[config.mk]
export PLATFORM = asap7
export DESIGN_NAME = stage_sequencer
export DESIGN_NICKNAME = d
export VERILOG_FILES = /design/src/rtl/stage_sequencer_pkg.sv /design/src/rtl/stage_sequencer.sv
export SDC_FILE = /design/constraint.sdc
export NUM_CORES = 1
export LEC_CHECK = 0
export ABC_CLOCK_PERIOD_IN_PS = 600
export BUFFER_PORTS_ARGS = -buffer_cell BUFx2_ASAP7_75t_R
export CAP_MARGIN = 10
export CORE_AREA = 1 1 10.7 10.9
export CORNER = WC
export DETAILED_ROUTE_END_ITERATION = 6
export DIE_AREA = 0 0 11.7 11.9
export PLACE_DENSITY_LB_ADDON = 0.25
export SLEW_MARGIN = 20
export SYNTH_ARGS = -nofsm -noshare
export SYNTH_HDL_FRONTEND = slang
export SYNTH_SLANG_ARGS = --single-unit
[constraint.sdc]
# times in ps, capacitances in fF
create_clock -name clk -period 600 [get_ports clk]
set_clock_uncertainty 20 [all_clocks]
set_input_delay 180 -clock clk [delete_from_list [all_inputs] [get_ports clk]]
set_output_delay 180 -clock clk [all_outputs]
set_load 5 [all_outputs]
[src/rtl/stage_sequencer_pkg.sv]
// Shared opcode and state definitions for the stage sequencer and the write stage.
package stage_sequencer_pkg;

    localparam int unsigned OPC_W   = 7;
    localparam int unsigned STATE_W = 3;
    localparam int unsigned RET_W   = 32;

    typedef logic [OPC_W-1:0] opcode_t;

    typedef enum logic [STATE_W-1:0] {
        ST_IDLE   = 3'd0,
        ST_FETCH  = 3'd1,
        ST_DECODE = 3'd2,
        ST_EXEC   = 3'd3,
        ST_MEM    = 3'd4,
        ST_WB     = 3'd5,
        ST_HALT   = 3'd6
    } state_e;

    localparam opcode_t OP_R = 7'b0110011;
    localparam opcode_t OP_I = 7'b0010011;
    localparam opcode_t OP_L = 7'b0000011;
    localparam opcode_t OP_S = 7'b0100011;
    localparam opcode_t OP_B = 7'b1100011;

    function automatic logic is_supported(input opcode_t op);
        case (op)
            OP_R, OP_I, OP_L, OP_S, OP_B: is_supported = 1'b1;
            default:                      is_supported = 1'b0;
        endcase
    endfunction

    function automatic logic is_mem_op(input opcode_t op);
        is_mem_op = (op == OP_L) || (op == OP_S);
    endfunction

    // Types whose result is captured into the register file in WB.
    function automatic logic writes_rd(input opcode_t op);
        writes_rd = (op == OP_R) || (op == OP_I) || (op == OP_L);
    endfunction

endpackage

[src/rtl/stage_sequencer.sv]
// Multi-cycle instruction sequencer: steps FETCH/DECODE/EXEC/MEM/WB with a
// memory-ack timeout and sticky fault flags; every output comes from a flop.
module stage_sequencer
    import stage_sequencer_pkg::*;
#(
    parameter int unsigned MEM_TIMEOUT = 15
) (
    input  logic                 clk,
    input  logic                 reset,
    input  logic                 run_i,
    input  logic [31:0]          ir_i,
    input  logic                 mem_ack_i,
    output logic                 fetch_en_o,
    output logic                 decode_en_o,
    output logic                 exec_en_o,
    output logic                 mem_req_o,
    output logic                 mem_we_o,
    output logic                 wd_q_readin_o,
    output logic                 pc_en_o,
    output logic                 illegal_o,
    output logic                 timeout_o,
    output logic [STATE_W-1:0]   state_o,
    output logic [RET_W-1:0]     retired_o
);

    localparam int unsigned CNT_W = $clog2(MEM_TIMEOUT + 1);

    state_e             state_q, state_d;
    opcode_t            opcode_q, opcode_d;
    logic [CNT_W-1:0]   cnt_q, cnt_d, cnt_inc;
    logic               illegal_q, illegal_d;
    logic               timeout_q, timeout_d;
    logic [RET_W-1:0]   retired_q, retired_d;
    logic               fetch_en_q, fetch_en_d;
    logic               decode_en_q, decode_en_d;
    logic               exec_en_q, exec_en_d;
    logic               mem_req_q, mem_req_d;
    logic               mem_we_q, mem_we_d;
    logic               wd_q_readin_q, wd_q_readin_d;
    logic               pc_en_q, pc_en_d;

    // Only the opcode field steers sequencing.
    logic unused_ir_bits;
    assign unused_ir_bits = ^ir_i[31:OPC_W];

    // Next-state and next-output logic.
    always_comb begin
        state_d   = state_q;
        opcode_d  = opcode_q;
        cnt_d     = cnt_q;
        cnt_inc   = cnt_q + CNT_W'(1);
        illegal_d = illegal_q;
        timeout_d = timeout_q;
        retired_d = retired_q;

        case (state_q)
            ST_IDLE: begin
                if (run_i) begin
                    state_d = ST_FETCH;
                end
            end
            ST_FETCH: begin
                state_d = ST_DECODE;
            end
            ST_DECODE: begin
                opcode_d = ir_i[OPC_W-1:0];
                if (is_supported(ir_i[OPC_W-1:0])) begin
                    state_d = ST_EXEC;
                end else begin
                    state_d   = ST_HALT;
                    illegal_d = 1'b1;
                end
            end
            ST_EXEC: begin
                if (is_mem_op(opcode_q)) begin
                    state_d = ST_MEM;
                    cnt_d   = '0;
                end else begin
                    state_d = ST_WB;
                end
            end
            ST_MEM: begin
                // An ack on the expiry edge still completes the access.
                if (mem_ack_i) begin
                    state_d = ST_WB;
                end else begin
                    cnt_d = cnt_inc;
                    if (cnt_inc == CNT_W'(MEM_TIMEOUT)) begin
                        state_d   = ST_HALT;
                        timeout_d = 1'b1;
                    end
                end
            end
            ST_WB: begin
                retired_d = retired_q + RET_W'(1);
                state_d   = run_i ? ST_FETCH : ST_IDLE;
            end
            ST_HALT: begin
                state_d = ST_HALT;
            end
            default: begin
                state_d = ST_HALT;
            end
        endcase

        fetch_en_d    = (state_d == ST_FETCH);
        decode_en_d   = (state_d == ST_DECODE);
        exec_en_d     = (state_d == ST_EXEC);
        mem_req_d     = (state_d == ST_MEM);
        mem_we_d      = (state_d == ST_MEM) && (opcode_d == OP_S);
        wd_q_readin_d = (state_d == ST_WB) && writes_rd(opcode_d);
        pc_en_d       = (state_d == ST_WB);
    end

    always_ff @(posedge clk) begin
        if (!reset) begin
            state_q       <= ST_IDLE;
            opcode_q      <= '0;
            cnt_q         <= '0;
            illegal_q     <= 1'b0;
            timeout_q     <= 1'b0;
            retired_q     <= '0;
            fetch_en_q    <= 1'b0;
            decode_en_q   <= 1'b0;
            exec_en_q     <= 1'b0;
            mem_req_q     <= 1'b0;
            mem_we_q      <= 1'b0;
            wd_q_readin_q <= 1'b0;
            pc_en_q       <= 1'b0;
        end else begin
            state_q       <= state_d;
            opcode_q      <= opcode_d;
            cnt_q         <= cnt_d;
            illegal_q     <= illegal_d;
            timeout_q     <= timeout_d;
            retired_q     <= retired_d;
            fetch_en_q    <= fetch_en_d;
            decode_en_q   <= decode_en_d;
            exec_en_q     <= exec_en_d;
            mem_req_q     <= mem_req_d;
            mem_we_q      <= mem_we_d;
            wd_q_readin_q <= wd_q_readin_d;
            pc_en_q       <= pc_en_d;
        end
    end

    assign fetch_en_o    = fetch_en_q;
    assign decode_en_o   = decode_en_q;
    assign exec_en_o     = exec_en_q;
    assign mem_req_o     = mem_req_q;
    assign mem_we_o      = mem_we_q;
    assign wd_q_readin_o = wd_q_readin_q;
    assign pc_en_o       = pc_en_q;
    assign illegal_o     = illegal_q;
    assign timeout_o     = timeout_q;
    assign state_o       = state_q;
    assign retired_o     = retired_q;

endmodule

==> results of run 1 <==
[placed cells by master, fill, tap and decap left out]
cell / Yosys / final
OA21x2: 4 / 4
XNOR2x2: 6 / 6
OR3x1: 25 / 25
OR2x2: 7 / 7
NOR2x1: 8 / 8
AO21x1: 9 / 9
XNOR2x1: 10 / 10
AND3x1: 21 / 21
OR5x1: 6 / 6
INVx3: 1 / 1
AO21x2: 1 / 1
NAND2x1: 15 / 15
OAI21x1: 8 / 8
OR5x2: 5 / 5
OA211x2: 11 / 11
INVx2: 1 / 1
XOR2x2: 2 / 2
OR4x1: 13 / 13
AND2x2: 22 / 22
BUFx3: 5 / 1
OA22x2: 1 / 1
AND4x1: 1 / 1
AND3x2: 3 / 3
OR4x2: 6 / 6
OR2x4: 1 / 1
BUFx4f: 0 / 2
AOI21x1: 3 / 3
DFFHQNx1: 55 / 55
INVx1: 50 / 50
AND5x2: 1 / 1
NOR3x1: 2 / 2
BUFx2: 15 / 63
OAI22x1: 1 / 1
[worst max-delay path: cells and delay by family, from the launching register on]
kind | cells | cell delay [ps]
DFF | 1 | 143
buffers and inverters | 2 | 112
[per-stage QoR]
stage	utilization (%)	instance area, um2	hold WS (ps)	cells
finish	48.6	45.7	77.8	437
global route	48.6	45.7	82.2	437
CTS	48.6	45.7	78.1	437
detailed placement	47.9	45.0	79.6	429
global placement	47.9	45.0	77.9	429
floorplan	-	40.7	75.1	322
[layer usage]
metal,wire length [um],GRT usage (%),vias up
M7,0,0,-
M4,57,2.43,31
M1,-,-,1136
M5,29,2.29,0
M6,0,0,0
M3,328,12.5,115
M2,285,14.1,1458
[sequential cells by signal (all words and copies together), names as in the netlist]
signal / count
cnt_q: 4
decode_en_o: 1
exec_en_o: 1
fetch_en_o: 1
illegal_o: 1
mem_req_o: 1
mem_we_o: 1
opcode_q: 7
pc_en_o: 1
retired_o: 32
state_o: 3
timeout_o: 1
wd_q_readin_o: 1
[Yosys cell counts, types with 7 or more instances]
library cell | count | share of area, %
OR4x1 | 13 | 3.3
AND2x2 | 22 | 4.7
XNOR2x1 | 10 | 4.3
NOR2x1 | 8 | 1.7
DFFHQNx1 | 55 | 39
INVx1 | 50 | 5.4
OA211x2 | 11 | 3.2
OR3x1 | 25 | 5.4
AO21x1 | 9 | 1.9
OAI21x1 | 8 | 2.3
BUFx2 | 15 | 2.7
OR2x2 | 7 | 1.5
AND3x1 | 21 | 4.5
NAND2x1 | 15 | 3.2
[power by group through the flow]
stage / combinational, mW / sequential [mW] / clock (mW)
finish: 0.0414 / 0.101 / 0.0389
global route: 0.0437 / 0.102 / 0.0418
CTS: 0.0416 / 0.101 / 0.0393
detailed placement: 0.0414 / 0.105 / 0
global placement: 0.0414 / 0.105 / 0
floorplan: 0.0420 / 0.102 / 0
[area by class of cell]
| type | count | area, um2 |
|---|---|---|
| Clock buffer | 8 | 0.671 |
| Multi-Input combinational cell | 192 | 20.3 |
| Tap cell | 72 | 2.10 |
| Fill cell | 525 | 48.3 |
| Timing Repair Buffer | 58 | 4.24 |
| Sequential cell | 55 | 16.0 |
| Inverter | 52 | 2.32 |
[worst min path at each step]
stage,start,end,slack (ps),cells past startpoint
after floorplan,timeout_o,timeout_o,75,2
after global placement,timeout_o,timeout_o,78,2
after detailed placement,timeout_o,timeout_o,80,2
after CTS,timeout_o,timeout_o,78,2
after global routing,timeout_o,timeout_o,82,2
final,timeout_o,timeout_o,78,2
[kinds of logic after synthesis]
logic type	count (synthesis)	synth area share (%)
compound gates	38	10.2
xor+xnor	18	7.45
buf+inv	75	10.8
flops	55	39.4
simple gates	136	32.2
==> metrics.txt, run 1 <==
status=finished, final reports clean; grt total ovfl=0; DIE WIDTH=11.7 um; area delta synth->final=12.1%; Yosys cell types=34; clock share of power=21.4%; initial core utilization=43.3%; Worst EP required=400 ps; post-route ant nets=0; Fmax=1830 MHz; Worst R2R Setup Slack=78 ps; post-cts sizing count=0; critical path, cell by cell=INVx1 -> BUFx2; Int Power=0.125 mW; hold buffers post-CTS=0; Pwr Total=0.181 mW; share of post-route cells with drive strength above 1=37.8%; CP Launch Point=state_o[2]; Synth Cell Area=40.7 um2; Slew Viols, Final=0; RSZ-0062 raised after global routing=no; Max Root-Sink Buffers=2; core box area=94.0 um2; PortBufs=54; detailed-router iteration count before antenna repair=3; first-pass GRT wire length=1170 um; die area=139 um2; DRC viols=0; Yosys warning total=1; Hold Path Class=flip-flop to flip-flop; R2R Path End=retired_o[18]; sequential share of the synthesized area=39.4%; crit path max fanout=11; CTS Buf Count=5; RR Startpoint=retired_o[0]; Synth Instances=322; Slew @ Worst Pin=180 ps; Die Ht=11.9 um; Max stage delay on crit path=143 ps; NetSw=0.0552 mW; initial drt markers=43; max cap viols=0; CP startpoint kind=flip-flop; Yosys reg bits=55; dpl hpwl=525 um; Vias/cell=6.27; ys flop type=DFFHQNx1; setup TNS=0 ps; Reg clk slew, reported paths=76 ps; post-placement setup slack=89.3 ps; Final min period=546 ps; CP Capture Point=state_o[2]; Worst Setup End Kind=output pin; Worst Setup Path Type=flip-flop to output pin; syn nets=358; fraction of registers with async set/reset=0%; All-Layer GR Usage=6.40%; combinational share of power=22.8%; Worst VDD drop=1.29 mV; Sw Ratio=30.5%; largest net degree at the start of global routing=28; Nets=400; final period utilization=91.0%; Avg WL per Cell=1.60 um; total number of vias=2740; final count of hold timing violations=0; Worst EP arrival=346 ps; Synth Area per Inst=0.126 um2; CTS Root Cell=BUFx2; postcts setup bufs=0; PnR worst setup slack=54.0 ps; GPL Wtd Cong=0.510; latest clock arrival within the worst-skew pair=89 ps; Seq pwr share=55.7%; # clock sinks=55; worst reg-to-reg path cell count=5; Final Setup Violations=0; I/O pins=80; vias in the first global route=2651; Post-Route WL=700 um; PD cells=3970 nW/um2; H-tree depth=2; Worst slew margin=43.6%; slowest CP cell=DFFHQNx1; FP Rows=36; number of diodes=0; CTS tree=built; P_leak=626 nW
Power figures use the tool's default switching activity.
==> run 2, diff against run 1 <==
Settings changed: CORE_AREA 1 1 10.7 10.9 to 1 1 9.8 10, DIE_AREA 0 0 11.7 11.9 to 0 0 10.8 11.
==> run 2 against run 1 <==
Net effect:
- worst setup slack better by 7.0 ps
- clock power down 2%
- critical endpoint unchanged
- count of clock-buffer cells in the layout unchanged
- global-route usage up 0.71 points
- maximum frequency up 1.3%
- power down 0.30%
- highest routed layer unchanged
- cell count down 0.92%
==> metrics.txt, run 2 (synthesized netlist as in run 1, its figures left out) <==
global route hottest layer=M2 (unchanged); Pwr Total=0.181 mW (about the same); M3 WL=315 um (was 328 um); RR Startpoint=retired_o[0] (unchanged); hold depth=2 (unchanged); Worst R2R Setup Slack=87 ps (was 78 ps); first-pass GRT wire length=1130 um (was 1170 um); Final min period=539 ps (was 546 ps); setup TNS=0 ps (unchanged); largest net degree at the start of global routing=28 (unchanged); commonest non-fill, non-tap cell in the layout=BUFx2 (unchanged); grt total ovfl=0 (unchanged); Worst EP arrival=339 ps (was 346 ps); final period utilization=89.8% (was 91.0%); total number of vias=2722 (was 2740); DRC viols=0 (unchanged); number of diodes=0 (unchanged); Worst Setup End Kind=output pin (unchanged); GR Util M2=16.0% (was 14.1%); Inst Count DP=425 (was 429); post-cts sizing count=0 (unchanged); vias in the first global route=2612 (was 2651); Worst Setup Path Type=flip-flop to output pin (unchanged); RSZ-0062 raised after global routing=no (unchanged); postcts setup bufs=0 (unchanged); initial core utilization=52.2% (was 43.3%); dpl hpwl=508 um (was 525 um); PortBufs=54 (unchanged); CTS Buf Count=5 (unchanged); CTS tree=built (unchanged); Die Ht=11 um (was 11.9 um); wire length on M4=62 um (was 57 um); Reg clk slew, reported paths=70 ps (was 76 ps); DIE WIDTH=10.8 um (was 11.7 um); Slew Viols, Final=0 (unchanged); Post-Route WL=662 um (was 700 um); Post-Layout Inst Area=45.6 um2 (was 45.7 um2); Worst EP required=400 ps (about the same); core box area=77.9 um2 (was 94.0 um2); post-route ant nets=0 (unchanged); final core utilization=58.5% (was 48.6%); Final Setup Violations=0 (unchanged); H-tree depth=2 (unchanged); Nets=402 (was 400); dpl cell area=44.9 um2 (was 45.0 um2); die area=119 um2 (was 139 um2); CP Launch Point=state_o[2] (unchanged); CTS Root Cell=BUFx2 (unchanged); Worst slew margin=46.5% (was 43.6%); share of post-route cells with drive strength above 1=38.1% (was 37.8%); PD cells=3960 nW/um2 (was 3970 nW/um2); Worst VDD drop=1.13 mV (was 1.29 mV); FP Rows=33 (was 36); Slew @ Worst Pin=171 ps (was 180 ps); M4 Use GR=2.66% (was 2.43%); Worst Hold Launch=timeout_o (unchanged); most frequent cells in the layout=BUFx2, DFFHQNx1, INVx1 (unchanged); All-Layer GR Usage=7.12% (was 6.40%); CP startpoint kind=flip-flop (unchanged); hold buffers post-CTS=0 (unchanged); area delta synth->final=12.0% (was 12.1%); crit path max fanout=11 (unchanged); # clock sinks=55 (unchanged); GR Util M3=14.0% (was 12.5%); status=finished, final reports clean (unchanged); latest clock arrival within the worst-skew pair=88 ps (was 89 ps); max cap viols=0 (unchanged); detailed-router iteration count before antenna repair=4 (was 3); CP Capture Point=state_o[2] (unchanged); Hold Path Class=flip-flop to flip-flop (unchanged); R2R Path End=retired_o[18] (unchanged); max reg flops=32 (unchanged); Max stage delay on crit path=142 ps (was 143 ps); GPL Wtd Cong=0.518 (was 0.510); Max Root-Sink Buffers=2 (unchanged); slowest CP cell=DFFHQNx1 (unchanged); P_leak=627 nW (was 626 nW); critical path, cell by cell=INVx1 -> BUFx2 (unchanged); final count of hold timing violations=0 (unchanged); I/O pins=80 (unchanged); Post-Layout Cell Count=433 (was 437); DRT M2 WL=261 um (was 285 um); Avg WL per Cell=1.53 um (was 1.60 um); Vias/cell=6.29 (was 6.27); initial drt markers=66 (was 43); Fmax=1860 MHz (was 1830 MHz); worst reg-to-reg path cell count=5 (unchanged)
[run 2: cell count changes in the layout (fill, tap and decap cells not counted), sizes merged]
cell / change
BUF: +2
[run 2: worst max-delay path, delay by kind of cell (launching register included)]
family   cells  cell delay, ps
flops        1             142
buf+inv      2             110
[run 2: power by group]
part | switching (mW) | total [mW] | internal [mW]
Combinational | 0.0235 | 0.0417 | 0.0177
Sequential | 0.00568 | 0.101 | 0.0951
Clock | 0.0255 | 0.0382 | 0.0127
Total | 0.0546 | 0.181 | 0.125
[run 2: how the worst min path moves through the flow]
stage,endpoint
floorplan,timeout_o
global placement,timeout_o
detailed placement,timeout_o
CTS,timeout_o
global route,timeout_o
finish,timeout_o
[run 2: final cells by class]
cell class | count | area [um2]
inverters | 52 | 2.32
flip-flops and latches | 55 | 16.0
well taps | 66 | 1.92
clock buffers | 8 | 0.671
fillers | 433 | 32.3
repair buffers | 60 | 4.37
multi-input cells | 192 | 20.3
[run 2: per-layer routing]
layer	vias up	part of all wire, %
M5	0	3.5
M3	140	48
M6	0	0
M1	1138	-
M7	-	0
M2	1412	39
M4	32	9.4
[run 2: stage by stage]
step | setup WS (ps) | hold slack, ps
2_1_floorplan | 145 | 75.1
3_3_place_gp | 96.4 | 78.0
3_5_place_dp | 97.1 | 78.3
4_1_cts | 58.2 | 76.6
5_1_grt | 41.1 | 81.5
6_report | 61.0 | 76.7
